===== config.mk =====
export PLATFORM = asap7
export DESIGN_NAME = pipe_issue_ctrl
export DESIGN_NICKNAME = d
export VERILOG_FILES = /design/src/rtl/pipe_pkg.sv /design/src/rtl/inst_fifo.sv /design/src/rtl/pipe_issue_ctrl.sv
export SDC_FILE = /design/constraint.sdc
export NUM_CORES = 1
export LEC_CHECK = 0
export BUFFER_PORTS_ARGS = -buffer_cell BUFx2_ASAP7_75t_R
export CORE_MARGIN = 2.5
export CORE_UTILIZATION = 50
export CORNER = BC
export CTS_CLUSTER_SIZE = 30
export DETAILED_ROUTE_END_ITERATION = 8
export PLACE_DENSITY_LB_ADDON = 0.05
export SETUP_SLACK_MARGIN = 2.0
export SLEW_MARGIN = 10
export SYNTH_ARGS = -nofsm -noshare
export SYNTH_HDL_FRONTEND = slang
export SYNTH_SLANG_ARGS = --single-unit

===== constraint.sdc =====
# times in ps, capacitances in fF
create_clock -name clk -period 303 [get_ports clk]
set_input_delay 0 -clock clk [delete_from_list [all_inputs] [get_ports clk]]
set_output_delay 0 -clock clk [all_outputs]
set_load 2 [all_outputs]

===== src/rtl/pipe_pkg.sv =====
// Shared encodings for the pipe_issue_ctrl slice: instruction fields, the NOP
// constant and the register-index type.
package pipe_pkg;

  typedef logic [1:0] reg_idx_t;

  localparam int NUM_REGS = 4;

  localparam logic [1:0] OP_NOP   = 2'b00;
  localparam logic [7:0] NOP_INST = 8'h00;

  localparam int OP_HI  = 7;
  localparam int OP_LO  = 6;
  localparam int RS1_HI = 5;
  localparam int RS1_LO = 4;
  localparam int RS2_HI = 3;
  localparam int RS2_LO = 2;
  localparam int RD_HI  = 1;
  localparam int RD_LO  = 0;

endpackage


===== src/rtl/inst_fifo.sv =====
// Synchronous pointer FIFO for 8-bit instructions. The head is read straight
// from storage, so a pushed entry becomes visible the cycle after its push.
module inst_fifo
  import pipe_pkg::*;
#(
  parameter int DEPTH = 4
) (
  input  logic       clk,
  input  logic       rst,
  input  logic       push,
  input  logic       pop,
  input  logic       flush,
  input  logic [7:0] din,
  output logic       full,
  output logic       empty,
  output logic [7:0] head
);

  localparam int AW = $clog2(DEPTH);

  logic [7:0]  mem [DEPTH];
  logic [AW-1:0] wr_ptr;
  logic [AW-1:0] rd_ptr;
  logic [AW:0]   count;

  // DEPTH is a power of two, so the pointers wrap by plain overflow.
  always_ff @(posedge clk) begin
    if (rst || flush) begin
      wr_ptr <= '0;
      rd_ptr <= '0;
      count  <= '0;
    end else begin
      if (push) wr_ptr <= wr_ptr + 1'b1;
      if (pop)  rd_ptr <= rd_ptr + 1'b1;
      if (push && !pop)      count <= count + 1'b1;
      else if (pop && !push) count <= count - 1'b1;
    end
  end

  always_ff @(posedge clk) begin
    if (push) mem[wr_ptr] <= din;
  end

  assign full  = (count == (AW+1)'(DEPTH));
  assign empty = (count == '0);
  assign head  = mem[rd_ptr];

endmodule


===== src/rtl/pipe_issue_ctrl.sv =====
// In-order issue controller: buffers instructions, tracks pending writebacks
// per register and injects NOPs into pipeline_v while a RAW/WAW hazard holds.
module pipe_issue_ctrl
  import pipe_pkg::*;
#(
  parameter int DEPTH  = 4,
  parameter int WB_LAT = 3
) (
  input  logic        clk,
  input  logic        rst,
  input  logic [7:0]  in_inst,
  input  logic        in_valid,
  output logic        in_ready,
  input  logic        flush,
  output logic [7:0]  out_inst,
  output logic        out_valid,
  output logic [15:0] stall_cnt,
  output logic        busy
);

  localparam int CW = $clog2(WB_LAT + 1);

  logic       fifo_full;
  logic       fifo_empty;
  logic [7:0] head;
  logic       push;
  logic       issue;
  logic       hazard;
  logic       sb_pending;

  logic [CW-1:0] cnt [NUM_REGS];

  logic [1:0] head_op;
  reg_idx_t   head_rs1;
  reg_idx_t   head_rs2;
  reg_idx_t   head_rd;

  assign head_op  = head[OP_HI:OP_LO];
  assign head_rs1 = head[RS1_HI:RS1_LO];
  assign head_rs2 = head[RS2_HI:RS2_LO];
  assign head_rd  = head[RD_HI:RD_LO];

  assign in_ready = !rst && !fifo_full;
  assign push     = in_valid && in_ready && !flush;
  assign issue    = !fifo_empty && !hazard && !flush;

  inst_fifo #(.DEPTH(DEPTH)) u_fifo (
    .clk   (clk),
    .rst   (rst),
    .push  (push),
    .pop   (issue),
    .flush (flush),
    .din   (in_inst),
    .full  (fifo_full),
    .empty (fifo_empty),
    .head  (head)
  );

  // Checking rd as well as the sources keeps a younger write from landing
  // before an older one to the same register.
  always_comb begin
    hazard     = 1'b0;
    sb_pending = 1'b0;
    if (head_op != OP_NOP) begin
      hazard = (cnt[head_rs1] != '0) || (cnt[head_rs2] != '0) || (cnt[head_rd] != '0);
    end
    for (int r = 0; r < NUM_REGS; r++) begin
      if (cnt[r] != '0) sb_pending = 1'b1;
    end
  end

  assign busy = !fifo_empty || sb_pending;

  // Flush leaves the scoreboard alone: writes already issued still land.
  always_ff @(posedge clk) begin
    if (rst) begin
      for (int r = 0; r < NUM_REGS; r++) cnt[r] <= '0;
    end else begin
      for (int r = 0; r < NUM_REGS; r++) begin
        if (issue && (head_op != OP_NOP) && (head_rd == reg_idx_t'(r))) begin
          cnt[r] <= CW'(WB_LAT);
        end else if (cnt[r] != '0) begin
          cnt[r] <= cnt[r] - 1'b1;
        end
      end
    end
  end

  always_ff @(posedge clk) begin
    if (rst) begin
      out_inst  <= NOP_INST;
      out_valid <= 1'b0;
      stall_cnt <= '0;
    end else begin
      out_inst  <= issue ? head : NOP_INST;
      out_valid <= issue;
      if (!fifo_empty && hazard && !flush && (stall_cnt != 16'hFFFF)) begin
        stall_cnt <= stall_cnt + 1'b1;
      end
    end
  end

endmodule


# [Yosys cells after proc, flatten, opt, wreduce, memory -nomap -nowiden]
# Memory sizes are Yosys's and may differ from the RTL's. A register that Yosys moved wholly into a read port is not among the register bits.
# Index checks and enable logic that the tools add are counted.
[word_totals] latch_bits=0 mem_count=2 rom_bits=0 elab_cells=117 ramBits=40 reg_bits=32
[memory_table] name="u_fifo.mem" words=4 width=8 read_ports=1 rd_ports_with_merged_regs=1 wr=1 line="inst_fifo.sv:21" rtl="logic [7:0] mem [DEPTH];"
[memory_table] name="cnt" words=4 width=2 read_ports=7 rd_ports_with_merged_regs=0 wr=4 line="pipe_issue_ctrl.sv:31" rtl="logic [CW-1:0] cnt [NUM_REGS];"
[classes] bitwise=9 mux=48 eq_ne=5 n_shift=0 reduce_logical=38 n_div=0 add_sub_neg=9 magnitude_cmp=0 n_mul=0
[ops] cell="$mux 1" count=36
[ops] cell="$mux 2" count=10
[ops] cell="$reduce_bool 2->1" count=9
[ops] cell="$add 16x1->16 const B" count=1
[ops] cell="$ne 16x16->1 const B" count=1
[ops] cell="$logic_and 1x1->1" count=15
[ops] cell="$or 1x1->1" count=8
[ops] cell="$sub 2x1->2 const B" count=4
[ops] cell="$logic_not 1->1" count=7
[ops] cell="$mux 3" count=2
[ops] cell="$add 2x1->2 const B" count=2
[ops] cell="$eq 2x2->1 const B" count=2
[ops] cell="$logic_or 1x1->1" count=4
[ops] cell="$add 3x1->3 const B" count=1
[ops] cell="$eq 3x3->1 const B" count=1
[ops] cell="$logic_not 3->1" count=1
[ops] cell="$sub 3x1->3 const B" count=1
[ops] cell="$eq 2x1->1 const B" count=1
[ops] cell="$logic_not 2->1" count=1
[ops] cell="$reduce_or 2->1" count=1
[ops] cell="$not 1->1" count=1

# [Depth between registers and ports, before layout]
# Gate-level depths: netlist of the first run.
# An unclocked memory read counts as a cell.
[logic_depth] depth_word=15 ltp_mapped=11 depth_no_buf=8

# [Modules after synthesis]
# A second synthesis of the first run with hierarchy kept.
[hier_totals] cells_unflattened=411 hier_area_um2=51.905
[modules_own_cells] module="inst_fifo" area_each_um2=27.702 seq_area_each_um2=11.956 instances=1 cells_per_inst=214
[modules_own_cells] module="pipe_issue_ctrl" area_each_um2=24.203 seq_area_each_um2=9.623 instances=1 cells_per_inst=197

# [Worst setup path before layout of the first run]
# OpenSTA, ideal clock, no wires.
[synth_path] kind="register to register" startpoint="register stall_cnt[6]" endpoint="register stall_cnt[7]" path_stages_with_launch=10 arrival_ps=255.7 n_path_buf=1 slack_ps=31.9 path_cell_list="DFFHQNx1 > OR5x1 > OR5x1 > OR3x1 > OR3x1 > OAI21x1 > OR3x1 > BUFx6f > OR2x2 > AND4x2"
[synth_between] elab_chain_cells=2
[synth_rtl] element="start, declared" line="pipe_issue_ctrl.sv:17" rtl="output logic [15:0] stall_cnt,"
[synth_rtl] element="start signal, assigned" line="pipe_issue_ctrl.sv:98" rtl="stall_cnt <= stall_cnt + 1'b1;"
[synth_rtl] element="branches (longest 2 deep; another with $add 16x1->16)"
# Several ways; the timed one is not identified.
# A chain may end at the register's enable or synchronous reset.

==> results by group, run 1 <==
Floorplanning
  – IO Count: 39
  – Starting Density: 51.7%
  – Chip Width: 15.5 um
  – DIE AREA: 241 um^2
  – Rows: 38
  – Total core area: 107 um^2
  – Vert. Die Dim: 15.5 um

Synthesis
  – Flops & latches, synth: 74
  – Simple-Gate Fraction of Synth Area: 22.1%
  – Count of cell types in the netlist: 36
  – Synth area leader: DFFHQNx1
  – Avg Inst Size Synth: 0.135 um^2
  – Post-synthesis xor/xnor area fraction: 2.61%
  – Warnings from Yosys: 1
  – Top-area cell type share of the netlist area: 39.1%
  – Top-count cell post-synth: DFFHQNx1
  – Netlist Area Pre-Place: 55.2 um^2
  – Sequential-to-total area share from yosys stat: 39.1%
  – Adder-cell share of the synthesized area: 0%
  – Area contributors post-synth: DFFHQNx1 (39%), AO21x1 (6.5%), NOR2x1 (6.3%)
  – Main synth FF type: DFFHQNx1
  – Compound-Gate Fraction of Synth Area: 29.1%
  – Main combinational cell family by area after synthesis: compound AO/OA/AOI/OAI gates
  – Post-Synthesis Cells: 408
  – FFs w/ async S/R, synth: 0%
  – Net count after synthesis: 420
  – Commonest cells in the netlist: DFFHQNx1 (74), INVx1 (50), AO21x1 (41), NOR2x1 (40), AND2x2 (28)

Placement
  – Post-place setup slack: 21.3 ps
  – Final RePlAce weighted congestion: 0.541
  – DP HPWL: 778 um
  – Buffers added on ports: 38

Detailed routing
  – DRT iter0 DRCs: 81
  – WL per Instance: 1.79 um
  – Antenna Nets Post-Route: 0
  – WL final: 1030 um
  – WL M4: 57 um
  – Vias per cell: 6.56
  – DR DRC count: 0
  – M2 Routed Length: 458 um
  – Drt first pass iters: 3
  – Uppermost layer routed: M5
  – Via count: 3,776
  – M3 WL: 481 um

Worst setup path
  – WP data required: 341 ps
  – Cells on worst reg2reg path: 10
  – WS Path Type: flop to flop
  – CP Launch Type: flop
  – CP endpoint: stall_cnt[10]
  – Reg2reg end: stall_cnt[10]
  – R2r setup slk: 17 ps
  – CP max FO: 20
  – Crit. End Element: flop
  – CP arrival: 324 ps

Clock network
  – # H-tree levels: 3
  – Total CTS buffers: 9
  – Worst skew pair latency: 49 ps
  – Max clock buf depth: 2
  – Clock sinks: 74
  – Cts repair resizes: 0
  – Clk Tree Root Cell: BUFx2
  – Setup Buffers After CTS: 0
  – Hold_buf cts: 47
  – CTS tree: built
  – Clk pin slew, worst setup/hold paths: 31 ps

Finish
  – Fraction of layout cells with a size suffix above 1: 41.0%
  – Final Net Count: 507
  – Area Overhead vs Synth: 17.9%
  – Ant. Diodes: 0
  – Fillers: 577

Worst hold path
  – Min-Delay Path Class: input port to flop

STA
  – Period utilization: 94.4%
  – Final setup margin: 16.9 ps
  – Clock skew: 5.44 ps
  – Fmax: 3500 MHz
  – RSZ-0062 raised after global routing: no
  – Max-Slew Margin vs Limit: 65.3%
  – Crit path time final: 286 ps
  – Worst hold slack: 3.77 ps
  – Final Max Tran Viols: 0
  – Setup tns final: 0 ps
  – Slew @ Worst Pin: 111 ps
  – Endpoints failing setup: 0
  – Final hold violations: 0

Pwr
  – VDD IR max: 0.00561 V
  – Cell Pwr Density: 13,200 nW/um^2
  – Leakage Power: 0.0408 uW

Run status
  – Status: completed

GRT
  – Vias in the first global route: 3,610
  – Total Routing Usage GR: 5.24%
  – Total gr overflow: 0
  – Largest net degree at the start of global routing: 22
  – First-pass GRT wire length: 1690 um

Run
  – Max-cap violations: 0
==> power by group <==
| group | internal, uW | switching, uW |
|---|---|---|
| clock | 141 | 151 |
| sequential | 397 | 16.7 |
| combinational | 83.7 | 70.7 |
| total | 621 | 239 |
==> worst max-delay path: stages, from the launching register on <==
cell	delay [ps]
DFFHQNx1	46
BUFx3	28
AND2x2	23
AOI211x1	14
OR4x1	32
AO32x1	25
AND5x2	24
OR3x1	28
BUFx3	21
OA21x2	20
AOI211x1	10
==> how the worst min path moves through the flow <==
stage / start / end / slack, ps / cells past startpoint
3_5_place_dp: in_inst[4] / u_fifo.mem[0][4] / 19 / 2
6_report: in_valid / u_fifo.count[1] / 4 / 5
4_1_cts: in_inst[1] / u_fifo.mem[0][1] / 0.07 / 5
3_3_place_gp: in_inst[6] / u_fifo.mem[0][6] / 20 / 2
2_1_floorplan: in_inst[0] / u_fifo.mem[0][0] / 4 / 1
5_1_grt: in_valid / u_fifo.count[1] / 1 / 5
==> sequential cells by signal, indices dropped and copies added, names as in the netlist, named ones only <==
signal and flops:
out_valid 1, u_fifo.mem 32, u_fifo.rd_ptr 2, u_fifo.wr_ptr 2
cnt 8, stall_cnt 16, u_fifo.count 3, out_inst 8
==> per-layer routing <==
metal / global-route usage, % / up-vias
M1: - / 1597
M2: 12.0 / 2007
M3: 10.1 / 138
M4: 1.40 / 34
M5: 1.92 / 0
M6: 0 / 0
M7: 0 / -
==> through the flow <==
step / area (um^2) / power, uW / utilization, % / cells
after floorplan: 55.2 / 548 / - / 408
after detailed placement: 59.4 / 567 / 55.5 / 511
after global routing: 65.2 / 883 / 60.9 / 576
after CTS: 65.0 / 864 / 60.8 / 574
final: 65.2 / 860 / 60.9 / 576
after global placement: 59.4 / 566 / 55.5 / 511
==> final cells by class <==
class | instances | area, um^2 | share of cell area, %
multi-input combinational | 263 | 29.7 | 45.6
sequential | 74 | 21.6 | 33.1
timing repair buffer | 95 | 7.10 | 10.9
inverter | 52 | 2.30 | 3.54
tap | 76 | 2.22 | 3.40
clock buffer | 11 | 1.53 | 2.35
clock inverter | 5 | 0.685 | 1.05
==> cell usage in the layout, fill, tap and decap left out, types with 2 or more instances in the layout <==
cell type / instances
OAI21x1: 8
AND2x2: 28
AND4x1: 8
AOI211x1: 13
OA21x2: 14
BUFx3: 7
NAND2x1: 9
AO21x1: 41
INVx3: 3
AOI22x1: 2
BUFx2: 96
DFFHQNx1: 74
XNOR2x2: 9
AOI21x1: 4
OR3x4: 3
INVx2: 2
OA31x2: 2
OR2x2: 2
AOI221x1: 2
OR4x1: 6
OR5x1: 5
AO211x2: 15
AO22x1: 2
AND3x1: 14
AO32x1: 6
OR3x1: 9
BUFx24: 2
OA211x2: 14
INVx1: 50
NOR2x1: 40
OR2x4: 2
==> logic make-up (layout without fill, tap and decap cells) <==
group           count (synthesis)  after routing
simple gates                  130            130
buf+inv                        71            163
compound gates                124            124
xor+xnor                        9              9
flops                          74             74
Note: power is estimated with default switching activity, not from simulation.
==> inputs of run 2 (changes only) <==
- CORE_ASPECT_RATIO: default -> 0.8
- CORE_MARGIN: 2.5 -> 1
==> run 2 against run 1 <==
Net effect: largest cell class unchanged; critical path type unchanged; non-clock buffer count decreased by 9; register-to-register slack worse by 8 ps; largest power group unchanged; clock skew fell by 1.9 ps.
==> results by group, run 2 (synthesis results as in run 1) <==
Clock network
  – Total CTS buffers: 9 (unchanged)
  – CTS tree: built
  – Setup Buffers After CTS: 0 (unchanged)
  – Clk pin slew, worst setup/hold paths: 18 ps (-13 ps)
  – Worst skew pair latency: 48 ps (-2 ps)
  – Max clock buf depth: 2 (unchanged)
  – Hold_buf cts: 39 (-17%)
  – Cts repair resizes: 0 (unchanged)
  – Clk Tree Root Cell: BUFx4
  – # H-tree levels: 3 (unchanged)
  – Clock sinks: 74 (unchanged)

STA
  – Endpoints failing setup: 0 (unchanged)
  – Final hold violations: 0 (unchanged)
  – Crit path time final: 294 ps (+7.93 ps)
  – RSZ-0062 raised after global routing: no
  – Clock skew: 3.52 ps (-1.92 ps)
  – Fmax: 3400 MHz (-2.7%)
  – Worst hold slack: 1.68 ps (-2.08 ps)
  – Max-Slew Margin vs Limit: 64.6% (-0.70 points)
  – Slew @ Worst Pin: 113 ps (+2.25 ps)
  – Final setup margin: 8.99 ps (-7.93 ps)
  – Setup tns final: 0 ps (unchanged)
  – Period utilization: 97.0% (+2.6 points)
  – Final Max Tran Viols: 0 (unchanged)

Floorplanning
  – Rows: 34 (-11%)
  – DIE AREA: 157 um^2 (-35%)
  – Starting Density: 51.4% (-0.31 points)
  – Vert. Die Dim: 11.4 um (-26%)
  – Total core area: 108 um^2 (+0.60%)
  – IO Count: 39 (unchanged)
  – Chip Width: 13.8 um (-11%)

Finish
  – Most frequent cells in the layout: BUFx2 (77), DFFHQNx1 (74), INVx1 (50)
  – Commonest non-fill, non-tap cell in the layout: BUFx2
  – Top flop regs: u_fifo.mem: 32 flops, stall_cnt: 16 flops
  – Largest Register: u_fifo.mem
  – Ant. Diodes: 0 (unchanged)
  – Final Net Count: 498 (-1.8%)
  – Fraction of layout cells with a size suffix above 1: 39.9% (-1.1 points)
  – Area Overhead vs Synth: 16.1%
  – Max reg flops: 32 (unchanged)
  – Fillers: 573 (-0.69%)

Detailed routing
  – Drt first pass iters: 4 (+1)
  – DRT iter0 DRCs: 90 (+11%)
  – Via count: 3,794 (+0.48%)
  – WL per Instance: 1.81 um (+0.95%)
  – WL final: 1010 um (-2.0%)
  – Antenna Nets Post-Route: 0 (unchanged)
  – DR DRC count: 0 (unchanged)
  – Vias per cell: 6.79 (+3.5%)

Worst hold path
  – Min-Delay Path Class: input port to flop
  – Hold Path Stages: 5 (unchanged)

Worst setup path
  – CP Launch Type: flop
  – CP arrival: 331 ps (+7 ps)
  – CP max FO: 24 (+20%)
  – WP data required: 340 ps (about the same)
  – WS Path Type: flop to flop
  – Cells on worst reg2reg path: 10 (unchanged)
  – Crit. End Element: flop

Placement
  – Post-place setup slack: 16.3 ps (-5.04 ps)
  – DP HPWL: 741 um (-4.8%)
  – Final RePlAce weighted congestion: 0.553 (+2.1%)
  – Buffers added on ports: 38 (unchanged)

GRT
  – Total gr overflow: 0 (unchanged)
  – First-pass GRT wire length: 1640 um (-3.1%)
  – Total Routing Usage GR: 7.93% (+2.7 points)
  – Largest net degree at the start of global routing: 25 (+14%)
  – Vias in the first global route: 3,461 (-4.1%)

Run
  – Max-cap violations: 0 (unchanged)

Run status
  – Status: completed

Pwr
  – Leakage Power: 0.0404 uW (-1.1%)
  – Cell Pwr Density: 13,000 nW/um^2 (-1.8%)
  – VDD IR max: 0.00375 V (-33%)
run 2: changes by cell type in the layout (fill, tap and decap cells not counted), sizes merged:
cell,before,now
BUF,106,97
run 2: area by class of cell:
class | count | area [um^2] | area share, %
multi-input cells | 263 | 29.7 | 46.4
flip-flops and latches | 74 | 21.6 | 33.7
repair buffers | 86 | 6.52 | 10.2
inverters | 52 | 2.30 | 3.59
well taps | 68 | 1.98 | 3.09
clock buffers | 11 | 1.39 | 2.16
clock inverters | 5 | 0.612 | 0.955
run 2: worst paths after layout:
kind | slack (ps) | endpoint | startpoint
worst max-delay path | 9 | stall_cnt[10] | flop
worst min-delay path | 2 | u_fifo.count[1] | flush
worst max register to register | 9 | stall_cnt[10] | flop
worst min register to register | 44 | stall_cnt[8] | stall_cnt[8]
run 2: report_power, final:
| part | switching [uW] | total (uW) | leakage (uW) | internal, uW |
|---|---|---|---|---|
| Sequential | 17.0 | 414 | 0.0114 | 397 |
| Clock | 138 | 263 | 0.00143 | 125 |
| Combinational | 71.0 | 154 | 0.0276 | 83.0 |
run 2: per-layer routing:
metal  wire length [um]  GRT usage (%)  vias to the layer above  part of all wire, %
M4                   61           2.76                       32                  6.0
M6                    0              0                        0                    0
M7                    0              0                        -                    0
M5                   28           2.39                        0                  2.8
M3                  420           13.1                      149                   42
M1                    -              -                     1579                    -
M2                  501           20.9                     2034                   50
run 2: per-stage QoR:
stage	instance area (um^2)	std cells	total power, uW	utilization, %
finish	64.1	559	831	59.6
global route	64.1	559	853	59.6
floorplan	55.2	408	548	-
detailed placement	59.3	504	567	55.1
global placement	59.3	504	566	55.1
CTS	64.1	559	834	59.6
run 2: critical path, stage by stage, from the launching register on:
cell      delay [ps]
DFFHQNx1          44
INVx2              9
BUFx6f            20
AOI211x1          32
OR4x1             31
AO32x1            25
AND5x2            25
OR3x1             37
BUFx3             22
OA21x2            18
AOI211x1          10
==> inputs of run 3 (changes only) <==
- CTS_BUF_LIST: default -> BUFx4_ASAP7_75t_R BUFx8_ASAP7_75t_R BUFx16f_ASAP7_75t_R
==> run 3 against run 2 <==
Net effect: design area decreased by 0.55%; worst setup slack better by 0.50 ps; non-clock buffer count unchanged; critical path type unchanged; clock skew increased by 0.21 ps; highest routed layer unchanged; first-iteration DRC count increased by 17%; combinational power is essentially flat; sequential cell count unchanged; global-route usage is essentially flat; cell count unchanged.
==> results by group, run 3 (synthesis results as in run 1) <==
Run status
  – Status: completed

Worst setup path
  – Crit-path most repeated cell: AOI211x1
  – CP arrival: 330 ps (about the same)
  – CP max FO: 24 (unchanged)
  – Worst path bufs/invs: 3 (unchanged)
  – CP Launch Type: flop
  – WP data required: 339 ps (about the same)
  – CP max stage delay: 44 ps (about the same)
  – Cells along the critical path: INVx2, BUFx6f, AOI211x1, OR4x1, AO32x1, AND5x2, OR3x1, BUFx3, OA21x2, AOI211x1
  – CP max stage cell: DFFHQNx1
  – Crit. End Element: flop
  – Top delay family on crit path: simple AND/OR/NAND/NOR gates
  – WS Path Type: flop to flop

STA
  – Clock skew: 3.73 ps (+0.213 ps)
  – Final hold violations: 0 (unchanged)
  – Fmax: 3410 MHz (+0.17%)
  – Slew @ Worst Pin: 114 ps (+0.427 ps)
  – Setup tns final: 0 ps (unchanged)
  – Final Max Tran Viols: 0 (unchanged)
  – Crit path time final: 294 ps (-0.498 ps)
  – RSZ-0062 raised after global routing: no
  – Period utilization: 96.9% (-0.16 points)
  – Max-Slew Margin vs Limit: 64.5% (-0.13 points)
  – Endpoints failing setup: 0 (unchanged)
  – Final setup margin: 9.49 ps (+0.498 ps)

Detailed routing
  – WL per Instance: 1.81 um (-0.20%)
  – Uppermost layer routed: M5
  – Antenna Nets Post-Route: 0 (unchanged)
  – Via count: 3,760 (-0.90%)
  – DRT iter0 DRCs: 105 (+17%)
  – WL M4: 61 um (unchanged)
  – DR DRC count: 0 (unchanged)
  – M2 Routed Length: 496 um (-1.0%)
  – WL final: 1010 um (-0.20%)
  – Vias per cell: 6.73 (-0.90%)
  – Drt first pass iters: 2 (-2)
  – M3 WL: 423 um (+0.71%)

Placement
  – Area after DPL: 59.3 um^2 (unchanged)
  – Post-place setup slack: 16.3 ps (unchanged)
  – Final RePlAce weighted congestion: 0.553 (unchanged)
  – DP HPWL: 741 um (unchanged)
  – Buffers added on ports: 38 (unchanged)

Finish
  – Max reg flops: 32 (unchanged)
  – Final Net Count: 498 (unchanged)
  – Fillers: 577 (+0.70%)
  – Area Overhead vs Synth: 15.4%
  – Ant. Diodes: 0 (unchanged)
  – Largest Register: u_fifo.mem
  – Most frequent cells in the layout: BUFx2 (77), DFFHQNx1 (74), INVx1 (50)
  – Fraction of layout cells with a size suffix above 1: 39.9% (unchanged)
  – Commonest non-fill, non-tap cell in the layout: BUFx2
  – Top flop regs: u_fifo.mem: 32 flops, stall_cnt: 16 flops
  – Fin area: 63.8 um^2 (-0.55%)

GRT
  – Largest net degree at the start of global routing: 25 (unchanged)
  – Total gr overflow: 0 (unchanged)
  – Vias in the first global route: 3,474 (+0.38%)
  – Total Routing Usage GR: 7.93% (-0.0088 points)
  – First-pass GRT wire length: 1630 um (about the same)

Floorplanning
  – Rows: 34 (unchanged)
  – Chip Width: 13.8 um (unchanged)
  – IO Count: 39 (unchanged)
  – DIE AREA: 157 um^2 (unchanged)
  – Starting Density: 51.4% (unchanged)
  – Total core area: 108 um^2 (unchanged)
  – Vert. Die Dim: 11.4 um (unchanged)

Clock network
  – Max clock buf depth: 2 (unchanged)
  – Worst skew pair latency: 48 ps (about the same)
  – Clk Tree Root Cell: BUFx4
  – Setup Buffers After CTS: 0 (unchanged)
  – Total CTS buffers: 9 (unchanged)
  – Clock sinks: 74 (unchanged)
  – Clk pin slew, worst setup/hold paths: 18 ps (about the same)
  – # H-tree levels: 3 (unchanged)
  – CTS tree: built

Worst hold path
  – Min-Delay Path Class: input port to flop

Pwr
  – Leakage Power: 0.0400 uW (-0.97%)
  – Cell Pwr Density: 12,400 nW/um^2 (-4.6%)
  – VDD IR max: 0.00373 V (-0.47%)

Run
  – Max-cap violations: 0 (unchanged)
==> run 3: metrics by stage <==
stage	cells	hold WS, ps	utilization (%)	power, uW
2_1_floorplan	408	3.58	-	548
3_3_place_gp	504	19.5	55.1	566
3_5_place_dp	504	19.6	55.1	567
4_1_cts	559	0.519	59.3	792
5_1_grt	559	0.902	59.3	811
6_report	559	1.40	59.3	789
==> run 3: repair_timing <==
item / in CTS / in global routing
hold buffers: 39 / 0
gates resized for setup: 0 / 0
endpoints found under the hold margin: 43 / 0
==> run 3: path summary, 6_finish.rpt <==
kind,to,startpoint,depth (start not counted),slack (ps)
worst max-delay path,stall_cnt[10],flop,10,9
worst min-delay path,u_fifo.count[1],flush,5,1
worst max register to register,stall_cnt[10],flop,10,9
worst min register to register,stall_cnt[8],stall_cnt[8],1,44
==> run 3: layout make-up <==
type                    instances  area (um^2)  share of cell area (%)
flip-flops and latches         74         21.6                    33.8
clock buffers                   9        0.919                    1.44
multi-input cells             263         29.7                    46.6
well taps                      68         1.98                    3.11
inverters                      52         2.30                    3.61
clock inverters                 7        0.729                    1.14
repair buffers                 86         6.52                    10.2
==> run 3: worst register-to-register path, stage delays in order, from the launching register on <==
cell      delay (ps)
DFFHQNx1          44
INVx2              9
BUFx6f            20
AOI211x1          39
OR4x1             31
AO32x1            25
AND5x2            25
OR3x1             38
BUFx3             23
OA21x2            18
AOI211x1          10
==> run 3: layer usage <==
layer  GRT usage (%)  up-vias
M7                 0        -
M6                 0        0
M5              2.39        0
M4              2.76       31
M3              13.1      135
M2              20.8     2015
M1                 -     1579
==> run 3: power breakdown <==
part | switching, uW | internal, uW | total [uW] | leakage (uW)
sequential | 17.1 | 397 | 414 | 0.0114
combinational | 71.1 | 83.0 | 154 | 0.0276
clock | 137 | 83.0 | 220 | 0.00104
